## src/rtl/shift_register_serializer.sv

```systemverilog
`default_nettype none
// ============================================================================
//  Module      : shift_register_serializer
//  Description : Parallel-in, serial-out front end for a serial-in shift
//                register. Accepts a WIDTH-bit word over valid/ready and
//                emits it one bit per clock, MSB-first or LSB-first, with a
//                downstream hold, optional inter-word gap and a one-cycle
//                frame_done pulse after the last bit of every word.
//  Revision    : 1.0 - initial release
// ----------------------------------------------------------------------------
//  Parameters
//    WIDTH      word width in bits (2..32)
//    GAP        idle cycles forced between words (0..15)
//  Ports
//    clk        rising-edge clock
//    rst        synchronous, active-high reset
//    in_data    parallel word to serialize
//    in_valid   in_data is valid
//    in_ready   a word can be accepted this cycle
//    lsb_first  bit order (1 = LSB first), sampled only at accept
//    hold       downstream stall, freezes shifting
//    ser_d      serial data bit (to shift register d)
//    ser_en     ser_d valid this cycle (to shift register en)
//    frame_done one-cycle pulse after the last bit of a word
//    busy       high whenever the block is not idle
// ============================================================================
module shift_register_serializer #(
   parameter int WIDTH = 4,
   parameter int GAP   = 0
) (
   input  logic             clk,
   input  logic             rst,
   input  logic [WIDTH-1:0] in_data,
   input  logic             in_valid,
   output logic             in_ready,
   input  logic             lsb_first,
   input  logic             hold,
   output logic             ser_d,
   output logic             ser_en,
   output logic             frame_done,
   output logic             busy
);

   localparam int               CNT_W    = $clog2(WIDTH);
   localparam logic [CNT_W-1:0] LAST_CNT = CNT_W'(WIDTH - 1);
   // Final value of the gap counter; unused when GAP is zero.
   localparam logic [3:0]       GAP_LAST = 4'((GAP > 0) ? (GAP - 1) : 0);

   typedef enum logic [1:0] {
      ST_IDLE  = 2'd0,
      ST_SHIFT = 2'd1,
      ST_GAP   = 2'd2
   } state_t;

   state_t           state_q, state_d;
   logic [CNT_W-1:0] cnt_q, cnt_d;
   logic [WIDTH-1:0] data_q, data_d;
   logic             lsb_q, lsb_d;
   logic [3:0]       gap_q, gap_d;
   logic             frame_done_q, frame_done_d;

   logic             last_bit;
   logic             accept;

   // The final bit of a word leaves the block in this cycle.
   assign last_bit = (state_q == ST_SHIFT) && !hold && (cnt_q == LAST_CNT);

   // With no gap the last-bit cycle doubles as an accept slot, giving
   // bubble-free back-to-back words.
   assign in_ready = !rst && ((state_q == ST_IDLE) || (last_bit && (GAP == 0)));
   assign accept   = in_valid && in_ready;

   always_comb begin
      state_d      = state_q;
      cnt_d        = cnt_q;
      data_d       = data_q;
      lsb_d        = lsb_q;
      gap_d        = gap_q;
      frame_done_d = last_bit;

      case (state_q)
         ST_IDLE: begin
            if (accept) begin
               data_d  = in_data;
               lsb_d   = lsb_first;
               cnt_d   = '0;
               state_d = ST_SHIFT;
            end
         end

         ST_SHIFT: begin
            if (!hold) begin
               // Move the next bit to the active end of the register.
               data_d = lsb_q ? (data_q >> 1) : (data_q << 1);
               cnt_d  = cnt_q + 1'b1;
               if (last_bit) begin
                  if (accept) begin
                     data_d  = in_data;
                     lsb_d   = lsb_first;
                     cnt_d   = '0;
                     state_d = ST_SHIFT;
                  end else if (GAP > 0) begin
                     gap_d   = '0;
                     state_d = ST_GAP;
                  end else begin
                     state_d = ST_IDLE;
                  end
               end
            end
         end

         ST_GAP: begin
            if (gap_q == GAP_LAST) begin
               state_d = ST_IDLE;
            end else begin
               gap_d = gap_q + 1'b1;
            end
         end

         default: begin
            state_d = ST_IDLE;
         end
      endcase
   end

   always_ff @(posedge clk) begin
      if (rst) begin
         state_q      <= ST_IDLE;
         cnt_q        <= '0;
         data_q       <= '0;
         lsb_q        <= 1'b0;
         gap_q        <= '0;
         frame_done_q <= 1'b0;
      end else begin
         state_q      <= state_d;
         cnt_q        <= cnt_d;
         data_q       <= data_d;
         lsb_q        <= lsb_d;
         gap_q        <= gap_d;
         frame_done_q <= frame_done_d;
      end
   end

   // ser_d comes only from registers; hold leaves it on the current bit.
   assign ser_d      = (state_q == ST_SHIFT) ? (lsb_q ? data_q[0] : data_q[WIDTH-1]) : 1'b0;
   assign ser_en     = (state_q == ST_SHIFT) && !hold;
   assign busy       = (state_q != ST_IDLE);
   assign frame_done = frame_done_q;

endmodule
`default_nettype wire

```

## config.mk

```make
export PLATFORM = asap7
export DESIGN_NAME = shift_register_serializer
export DESIGN_NICKNAME = d
export VERILOG_FILES = /design/src/rtl/shift_register_serializer.sv
export SDC_FILE = /design/constraint.sdc
export NUM_CORES = 1
export LEC_CHECK = 0
export CAP_MARGIN = 30
export CORE_UTILIZATION = 39
export CORNER = TC
export CTS_CLUSTER_DIAMETER = 25
export DETAILED_ROUTE_END_ITERATION = 12
export DONT_BUFFER_PORTS = 1
export GPL_TIMING_DRIVEN = 0
export PLACE_DENSITY = 0.69
export SYNTH_ARGS = -nofsm -noshare
export SYNTH_HDL_FRONTEND = slang
export SYNTH_SLANG_ARGS = --single-unit
```

## constraint.sdc

```tcl
# times in ps, capacitances in fF
create_clock -name clk -period 209 [get_ports clk]
set_input_delay 20.9 -clock clk [delete_from_list [all_inputs] [get_ports clk]]
set_output_delay 20.9 -clock clk [all_outputs]
set_load 1 [all_outputs]
```

Word-level counts from Yosys, hierarchy flattened. Index checks and enable logic that the tools add are counted.

Output and inout bits: 5. Memory bits (writable): 0. Logic and storage cells: 54. Memories kept: 0. Bits of input ports: 9. ROM bits: 0. Bits in registers: 14. Bits in latches: 0.

Mux-type cells: 23. Bitwise logic cells: 1. Reductions and logical operators: 15. $lt $le $gt $ge: 0. Shift operators: 0. Add/sub/neg operators: 2. Divide/modulo/power cells: 0. Multipliers: 0. Equality and inequality tests: 7.

Operators with widths (count): $mux W4 (5); $mux W2 (8); $ne A2 B2 Y1 const B (4); $pmux W4 S2 (1); $mux W1 (6); $pmux W2 S3 (1); $reduce_and A3 Y1 (2); $add A4 B1 Y4 const B (1); $eq A2 B2 Y1 const B (2); $logic_and A1 B1 Y1 (4); $logic_not A4 Y1 (1); $pmux W2 S2 (1); $reduce_and A4 Y1 (1); $reduce_bool A2 Y1 (2); $add A2 B1 Y2 const B (1); $eq A2 B1 Y1 const B (1); $logic_not A1 Y1 (2); $logic_not A2 Y1 (1); $pmux W1 S2 (1); $reduce_and A2 Y1 (1); $logic_or A1 B1 Y1 (1); $not A1 Y1 (1).

Depth between registers and ports, before layout. Gate-level depths: netlist of run 1.

Word-level depth: 10. Mapped depth: 6. Gate-level depth less buffers: 5.

Worst setup path before layout of run 1. Ideal clock, no wire load.

Path type: flip-flop to flip-flop. Start: register cnt_q[0]. End: register data_q[1]. Arrival time: 186.1 ps. Setup slack: 2.6 ps. Clock period less this slack: 206.4 ps. Required time: 188.8 ps. Path buffers: 0. Stages on the path, launching flop included: 5. Library setup time: 20.2 ps. Cells stage by stage: DFFHQNx1 OR4x1 OAI21x1 AO221x1 AND3x2.

Word-level cells in the longest chain between the ends: 9. Elaborated cells on any way between the ends: 11.

Ends and longest elaborated chain: start: declaration (line 56) `logic [CNT_W-1:0] cnt_q, cnt_d;`; start signal: assignment (line 136) `cnt_q <= cnt_d;`; $eq A2 B2 Y1 (*) (line 66) `assign last_bit = (state_q == ST_SHIFT) && !hold && (cnt_q == LAST_CNT);`; $logic_and A1 B1 Y1 (*) (line 66); $logic_or A1 B1 Y1 (line 70) `assign in_ready = !rst && ((state_q == ST_IDLE) || (last_bit && (GAP == 0)));`; $logic_and A1 B1 Y1 (line 70); $logic_and A1 B1 Y1 (line 71) `assign accept = in_valid && in_ready;`; $mux W4 (line 97) `if (accept) begin`; $mux W4 (line 96) `if (last_bit) begin`; $mux W4 (line 92) `if (!hold) begin`; $pmux W4 S2 (line 81) `case (state_q)`; end signal: assignment (line 137) `data_q <= data_d;`; end: declaration (line 57) `logic [WIDTH-1:0] data_q, data_d;`.

Mark *: on every way between the ends. The rest lies on a longest branch, timed or not. The select of a mux whose other input is x is not followed. A chain may end at the register's enable or synchronous reset.

Worst setup path after layout of run 1.
Start: register state_q[0]. End: register data_q[2].

Word-level cells in the longest chain between the ends: 10. Elaborated cells on any way between the ends: 15.

Ends and longest elaborated chain: start: declaration (line 55) `state_t state_q, state_d;`; start signal: assignment (line 135) `state_q <= state_d;`; $eq A2 B1 Y1 (line 66, 81); $logic_and A1 B1 Y1 (2 in a row) (line 66); $logic_or A1 B1 Y1 (line 70); $logic_and A1 B1 Y1 (line 70); $logic_and A1 B1 Y1 (line 71); $mux W4 (line 97); $mux W4 (line 96); $mux W4 (line 92); $pmux W4 S2 (line 81).

Several ways; a longest one is shown, not always the timed one. The select of a mux whose other input is x is not followed.

==> results of run 1 <==
==> worst max-delay path: stages (launching register included) <==
cell,delay [ps]
DFFHQNx1,55
BUFx6f,23
OR2x6,22
OA31x2,40
AO221x1,26
AND3x2,27
==> synthesized netlist by cell type <==
library cell and count:
OA31x2 1, OAI21x1 1, NAND2x1 6, OA21x2 3, OR2x2 2, OR2x6 1, BUFx4f 1, BUFx2 1
AND2x2 2, OA22x2 1, OR4x1 3, NOR2x1 4, DFFHQNx1 9, AND3x2 2, AO221x1 2, NOR3x1 1
OA211x2 9, INVx1 9, AO21x1 4, INVx3 2, OR3x1 2
==> layout make-up <==
| cell class | count | area [µm²] | area share, % |
|---|---|---|---|
| repair buffers | 6 | 0.481 | 4.90 |
| clock buffers | 4 | 0.292 | 2.97 |
| inverters | 11 | 0.554 | 5.64 |
| flip-flops and latches | 9 | 2.62 | 26.7 |
| plain buffers | 2 | 0.219 | 2.23 |
| well taps | 32 | 0.933 | 9.50 |
| multi-input cells | 44 | 4.72 | 48.1 |
==> registers in the layout (all words and copies together) (netlist names) <==
register    cells
frame_done      1
data_q          4
state_q         1
cnt_q           2
lsb_q           1
==> logic make-up after synthesis <==
| kind of cell | synth area share, % |
|---|---|
| simple gates | 27.8 |
| compound gates | 30.7 |
| buf+inv | 9.03 |
| flops | 32.5 |
==> path summary, 6_finish.rpt <==
check	depth (start not counted)	endpoint	slack, ps	start
hold reg to reg	2	frame_done	64	cnt_q[1]
setup reg to reg	5	data_q[2]	2	state_q[0]
hold / removal	3	frame_done	1	rst
setup / recovery	5	data_q[2]	2	state_q[0]
==> layer usage <==
| metal | vias to the layer above | part of all wire, % | global-route usage, % |
|---|---|---|---|
| M1 | 251 | - | - |
| M2 | 344 | 37 | 9.21 |
| M3 | 57 | 42 | 8.22 |
| M4 | 7 | 17 | 4.70 |
| M5 | 0 | 2.6 | 1.13 |
| M6 | 0 | 0 | 0 |
| M7 | - | 0 | 0 |
==> timing repair <==
item / 4_1_cts / 5_1_grt
hold buffers: 3 / 0
endpoints found under the setup margin: 3 / 4
gates resized for setup: 1 / 1
setup buffers: 1 / 2
hold endpoints to repair: 3 / 0
==> report_power, final <==
group          internal [W]  switching (W)
registers         0.0000552     0.00000261
logic             0.0000147      0.0000129
clock network     0.0000193      0.0000189
total             0.0000893      0.0000344
==> cells in the final DEF (no fill, tap or decap), types with 2 or more instances in the layout <==
| cell type | count |
|---|---|
| OA211x2 | 9 |
| DFFHQNx1 | 9 |
| INVx1 | 8 |
| BUFx2 | 8 |
| NAND2x1 | 6 |
| NOR2x1 | 4 |
| AO21x1 | 4 |
| OR4x1 | 3 |
| OA21x2 | 3 |
| BUFx3 | 3 |
| INVx3 | 2 |
| AND2x2 | 2 |
| OR3x1 | 2 |
| OR2x2 | 2 |
| AO221x1 | 2 |
| AND3x2 | 2 |
==> per-stage QoR <==
stage	cell area, µm²	setup TNS [ps]
detailed placement	9.01	-16.1
global route	9.83	-5.20
finish	9.83	0
global placement	9.01	-14.0
floorplan	8.08	0
CTS	9.64	0
==> metrics.txt, run 1 <==
status complete, no violations; die area about 43 µm²; # setup viols final 0; Worst Skew about 2.5 ps; Worst Path Arrival about 230 ps; final hold vios 0; Critical Path Sink Type flop; Maximum Capacitance Violations 0; area leader, netlist DFFHQNx1; # clock sinks 9; final std cells w/o fill about 110; Cell variety after synth 21; WL M2 57 µm; root buffer cell BUFx2; Routed M4 length roughly 27 µm; starting density of the core between 40% and 50%; Max Fclk a little under 5 GHz; total CTS buffers 3; Clock Latency Late Sink about 40 ps; total number of vias roughly 660; register area share after synthesis between 30% and 40%; IO buf count 0; worst-path fanout max 7; Slew Viols, Final 0; placed cell count just under 100; CP Class reg2reg; P&R area growth vs syn 21.7%; nets 86; YS warnings 1; RSZ-0062 raised after global routing true; # IOs 14; drt wl/cell 1.44 µm; DRT antenna net count 0; gpl congestion around 0.5; first-pass GRT wire length 246 µm; DP Wirelength roughly 110 µm; fin crit share 98.9%; Hold Slack roughly 1.3 ps; Worst Hold Class in2reg; Final min period 207 ps; core area roughly 19 µm²; Leak 8.13 nW; final wirelength approximately 160 µm; dpl ws -6.47 ps; Slew Limit Headroom about 82%; vias in the first global route slightly below 600; cell area after synthesis 8.08 µm²; antenna cell count 0; worst-margin pin slew between 50 and 60 ps; H-tree Lvls 1; clk buf depth 2; FP Rows 16; Overall Global Routing Usage ~4.7%; Post-Syn Area per Cell 0.122 µm²; FF+latch count, synth 9; Peak VDD IR 4120 µV; setup ws final ~2.3 ps; fraction of layout cells with a size suffix above 1 47.4%; synthesized net count 75; CTS clk-pin slew, worst paths 19 ps; required time of the critical path roughly 240 ps; critical path launch point type flop; largest net degree at the start of global routing 10; Starting DRT DRC Count 13; DR WL M3 65 µm; Fillers 110; Die Width ~6.6 µm; Finished Core Util about 50%; via-per-instance ratio ~6.1; Synth top area share 32.5%; Cell Pwr Density approximately 13,000 nW/µm²; grt total ovfl 0; gate count of the mapped netlist 66; synth top area cells DFFHQNx1, OA211x2, NAND2x1, INVx1, AO21x1; Tot Pwr between 0.0001 and 0.00015 W; Pre-Repair DR Iteration Count 2; Die H 6.55 µm; CTS tree done; drt drc 0
Power figures use the tool's default switching activity.
==> inputs of run 2 (changes only) <==
--- a/config.mk
+++ b/config.mk
@@ -12,7 +12,9 @@
 export DETAILED_ROUTE_END_ITERATION = 12
 export DONT_BUFFER_PORTS = 1
 export GPL_TIMING_DRIVEN = 0
-export PLACE_DENSITY = 0.69
+export PLACE_DENSITY = 0.68
+export RECOVER_POWER = 25
+export SLEW_MARGIN = 10
 export SYNTH_ARGS = -nofsm -noshare
 export SYNTH_HDL_FRONTEND = slang
 export SYNTH_SLANG_ARGS = --single-unit
==> metrics.txt, run 2 (same netlist as run 1, synthesis figures left out) <==
DRT antenna net count 0; root buffer cell BUFx2; CTS tree done; Worst Path Arrival ~240 ps; Slew Viols, Final 0; Worst Hold Class in2reg; fraction of layout cells with a size suffix above 1 about half; CP max stage cell DFFHQNx1; most frequent cells in the layout OA211x2, DFFHQNx1, INVx1, BUFx2, NAND2x1; final wirelength 156 µm; fin crit share 100%; # IOs 14; critical path launch point type flop; max incr delay on CP between 50 and 60 ps; sequential share of power between 40% and 50%; max FFs per register 4; worst-margin pin slew 59.3 ps; Cell Int Power 0.000105 W; Peak VDD IR around 5300 µV; Slew Limit Headroom between 80% and 90%; Top reg by flops data_q; IO buf count 0; Starting DRT DRC Count 25; first-pass GRT wire length 270 µm; H-tree Lvls 1; Clock Latency Late Sink 41 ps; final hold vios 0; gpl congestion 0.504; FF+latch area ~2.6 µm²; Final min period 209 ps; P_sw approximately 0.000036 W; DR WL M3 ~71 µm; FP Rows 16; Max Fclk around 4.8 GHz; Die Width ~6.6 µm; via-per-instance ratio around 5.7; Pre-Repair DR Iteration Count 3; # clock sinks 9; Maximum Capacitance Violations 0; placed cell count about 100; RSZ-0062 raised after global routing true; Tot Pwr 0.000141 W; antenna cell count 0; status complete, but fails checks; largest net degree at the start of global routing 10; Critical Path Sink Type flop; CP Class reg2reg; total CTS buffers 3; drt wl/cell 1.41 µm; worst-path fanout max 7; Switching Share about 25%; clk buf depth 2; DP Wirelength between 100 and 150 µm; WL M2 59 µm; die area between 40 and 50 µm²; Top Registers data_q: 4 flops, cnt_q: 2 flops; total negative slack -0.207 ps; Comb power frac between 20 and 25%; Overall Global Routing Usage under 10%; Cell Chain, Critical Path BUFx6f, OR2x6, OA31x2, AO221x1, AND3x2; required time of the critical path about 240 ps; grt total ovfl 0; dpl ws -5.15 ps; vias in the first global route approximately 620; final std cells w/o fill 111; Fillers 110; Leak 8.79 nW; total number of vias between 600 and 700; drt drc 0; area of the multi-input gates between 4 and 5 µm²; Die H roughly 6.6 µm; core area slightly below 20 µm²; Worst Skew between 3 and 4 ps; CTS clk-pin slew, worst paths about 22 ps; Routed M4 length 19 µm; Clock Power Share 38.7%; Cell Pwr Density 13,800 nW/µm²; setup ws final -0.207 ps; P&R area growth vs syn 26.4%; failing checks setup timing; nets between 80 and 90; # setup viols final 1; starting density of the core approximately two fifths
run 2: final cells by class:
class	instances	share of cell area, %
timing repair buffer	9	7.14
buffer	2	2.14
inverter	11	5.43
clock buffer	4	4.14
multi-input combinational	44	46.3
sequential	9	25.7
tap	32	9.14
run 2: routing by layer:
| metal | GRT usage, % | vias to the layer above | part of all wire (%) |
|---|---|---|---|
| M3 | 9.28 | 35 | 46 |
| M6 | 0 | 0 | 0 |
| M5 | 2.66 | 0 | 3.8 |
| M4 | 3.70 | 11 | 12 |
| M2 | 10.3 | 332 | 38 |
| M1 | - | 257 | - |
| M7 | 0 | - | 0 |
run 2: worst max-delay path: cells and delay by family (launching register included):
family	cells	cell delay [ps]
compound gates	2	66
buf+inv	1	22
flops	1	56
simple gates	2	49
run 2: worst paths after layout:
check,from,end,slack (ps),depth (start not counted)
hold reg to reg,data_q[2],data_q[2],69,2
setup reg to reg,state_q[0],data_q[1],-0.2,5
hold / removal,in_valid,state_q[0],1,2
setup / recovery,state_q[0],data_q[1],-0.2,5
run 2: metrics by stage:
step,hold slack [ps],area (µm²),util (%)
6_report,1.45,10.2,52.7
5_1_grt,0.0223,10.2,52.7
4_1_cts,1.16,10.2,52.7
3_5_place_dp,30.3,9.01,46.5
3_3_place_gp,30.3,9.01,46.5
2_1_floorplan,29.2,8.08,-
run 2: timing repair:
item | in CTS | in global routing
setup buffers | 5 | 0
hold endpoints to repair | 3 | 0
hold buffers | 4 | 0
pin swaps | 0 | 1
endpoints found under the setup margin | 4 | 5
gates resized for setup | 2 | 0
run 2: power groups by stage:
stage | sequential [W] | combinational [W] | clock [W]
floorplan | 0.0000596 | 0.0000228 | 0
global placement | 0.0000599 | 0.0000246 | 0
detailed placement | 0.0000598 | 0.0000247 | 0
CTS | 0.0000577 | 0.0000288 | 0.0000549
global route | 0.0000579 | 0.0000303 | 0.0000565
finish | 0.0000577 | 0.0000287 | 0.0000545
==> inputs of run 3 (changes only) <==
--- a/config.mk
+++ b/config.mk
@@ -5,14 +5,16 @@
 export SDC_FILE = /design/constraint.sdc
 export NUM_CORES = 1
 export LEC_CHECK = 0
+export ABC_AREA = 1
 export CAP_MARGIN = 30
-export CORE_UTILIZATION = 39
+export CORE_ASPECT_RATIO = 1.5
+export CORE_UTILIZATION = 30
 export CORNER = TC
 export CTS_CLUSTER_DIAMETER = 25
 export DETAILED_ROUTE_END_ITERATION = 12
 export DONT_BUFFER_PORTS = 1
 export GPL_TIMING_DRIVEN = 0
-export PLACE_DENSITY = 0.68
+export PLACE_DENSITY = 0.58
 export RECOVER_POWER = 25
 export SLEW_MARGIN = 10
 export SYNTH_ARGS = -nofsm -noshare
==> metrics.txt, run 3 <==
status complete, no violations; synth top area cells DFFHQNx1, AOI21x1, NAND2x1, OA21x2, INVx1; fraction of layout cells with a size suffix above 1 36.1%; Fillers roughly 160; origin of the worst setup path cnt_q[1]; Slew Limit Headroom approximately four fifths; via-per-instance ratio roughly 4.6; total CTS buffers 3; area leader, netlist DFFHQNx1; first-pass GRT wire length between 200 and 300 µm; CTS clk-pin slew, worst paths approximately 19 ps; root buffer cell BUFx2; Finished Core Util 40.7%; r2r endpoint data_q[2]; vias in the first global route 616; gate count of the mapped netlist 69; synthesized net count 78; YS warnings 1; drt drc 0; Top Registers data_q: 4 flops, cnt_q: 2 flops; complex-gate fraction of the synthesized area a little under a third; Top reg by flops data_q; Starting DRT DRC Count 4; Die Width ~6.3 µm; WL M2 around 50 µm; max incr delay on CP between 60 and 70 ps; Worst Skew 2.17 ps; Synth top area share a little under a third; P&R area growth vs syn 29.6%; total negative slack 0 ps; register area share after synthesis 31.9%; Cell Pwr Density around 12,000 nW/µm²; nets 93; starting density of the core approximately a third; DP Wirelength 116 µm; required time of the critical path 243 ps; Async SR Flop Fraction 0%; Cell variety after synth 19; Clock Latency Late Sink around 40 ps; Worst Hold Class in2reg; CTS tree done; largest family of logic cells by synthesized area compound AO/OA/AOI/OAI gates; Top FF cell, synth DFFHQNx1; R2R depth 7; top-count cell post-synth INVx1; Adder-Cell Fraction of Synth Area 0%; critical path launch point type flop; Leak 8.05 nW; most frequent cells in the layout INVx1, BUFx2, AOI21x1; gpl congestion about 0.51; core area approximately 26 µm²; FP Rows 23; Die H 8.41 µm; # IOs 14; RSZ-0062 raised after global routing true; setup ws final 0.126 ps; fin crit share approximately 100%; IO buf count 0; Post-synth top cells INVx1, AOI21x1, DFFHQNx1, NAND2x1, OA21x2; Routed M4 length 9 µm; antenna cell count 0; worst-path fanout max 5; total number of vias roughly 590; H-tree Lvls 1; Cell Chain, Critical Path NOR2x2, AOI21x1, NOR2x2, AOI21x1, NAND2x1, NAND2x1, AOI21x1; DRT antenna net count 0; drt wl/cell between 1 and 1.5 µm; # clock sinks 9; Reg-to-Reg Start cnt_q[1]; Maximum Capacitance Violations 0; Slew Viols, Final 0; Overall Global Routing Usage about 4.0%; xor and xnor fraction of the mapped netlist area 0%; clk buf depth 2; # setup viols final 0; cell repeated most along the worst path AOI21x1; grt total ovfl 0; Worst Path Arrival between 200 and 250 ps; max FFs per register 4; final hold vios 0; simple-gate share of the synthesized area between 20% and 30%; Max Fclk 4.79 GHz; CP max stage cell DFFHQNx1; Peak VDD IR ~2700 µV; worst-margin pin slew a little over 60 ps; Post-Syn Area per Cell 0.119 µm²; cell area after synthesis ~8.2 µm²; dpl ws -24.1 ps; Reg2Reg Setup Slack ~0.13 ps; CP Class reg2reg; final wirelength approximately 150 µm; FF+latch count, synth 9; Critical Path Sink Type flop; largest net degree at the start of global routing 11; die area about 53 µm²; DR WL M3 84 µm; Pre-Repair DR Iteration Count 2; Hold Slack 2.98 ps; Worst Setup EP data_q[2]; Final min period 209 ps
==> run 3: cell types whose count changed after synthesis, sizes merged, moves of 3 or more <==
cell,previous run,this run
OR2,3,0
OA211,9,1
OR4,3,0
AOI21,0,10
NAND2,6,9
==> run 3: cell type report <==
class                           instances  area, µm²  share of cell area [%]
Multi-Input combinational cell         44       4.71                    44.2
Sequential cell                         9       2.62                    24.6
Tap cell                               46       1.34                    12.6
Timing Repair Buffer                   10      0.802                    7.52
Inverter                               13      0.598                    5.61
Clock buffer                            4      0.292                    2.74
Buffer                                  3      0.292                    2.74
==> run 3: logic make-up after synthesis <==
group           count (synthesis)
simple gates                   21
flops                           9
buf+inv                        16
compound gates                 23
==> run 3: repair_timing <==
item,4_1_cts,5_1_grt
gates resized for setup,0,0
cloned,0,0
hold buffers,5,0
setup buffers,4,1
pin swaps,6,6
setup endpoints to repair,5,4
endpoints found under the hold margin,6,0
==> run 3: per-stage QoR <==
step                std cells  cell area [µm²]   power, W
detailed placement        115             9.56  0.0000897
floorplan                  69             8.22  0.0000870
global route              129             10.7   0.000133
finish                    129             10.7   0.000129
global placement          115             9.56  0.0000895
CTS                       128             10.6   0.000130
==> run 3: worst min path at each step <==
stage	start	to	cells past startpoint
2_1_floorplan	in_data[0]	data_q[0]	2
3_3_place_gp	in_data[0]	data_q[0]	2
3_5_place_dp	in_data[0]	data_q[0]	2
4_1_cts	in_data[0]	data_q[0]	3
5_1_grt	in_data[3]	data_q[3]	3
6_report	in_data[2]	data_q[2]	4
==> run 3: metal layers <==
metal | share of wire [%] | track usage [%] | vias up
M7 | 0 | 0 | -
M6 | 0 | 0 | 0
M5 | 5.2 | 2.36 | 0
M4 | 5.8 | 2.08 | 13
M3 | 55 | 9.13 | 19
M2 | 33 | 5.88 | 308
M1 | - | - | 247
==> run 3: power by group <==
group | switching [W] | total [W] | internal, W
Sequential | 0.00000280 | 0.0000584 | 0.0000556
Clock | 0.0000182 | 0.0000376 | 0.0000193
Combinational | 0.0000188 | 0.0000331 | 0.0000143
Total | 0.0000398 | 0.000129 | 0.0000892
==> run 3: critical path, delay by kind of cell, from the launching register on <==
family	cells	cell delay [ps]
AOI/OAI and AO/OA	3	68
DFF	1	63
and+or+nand+nor	4	71
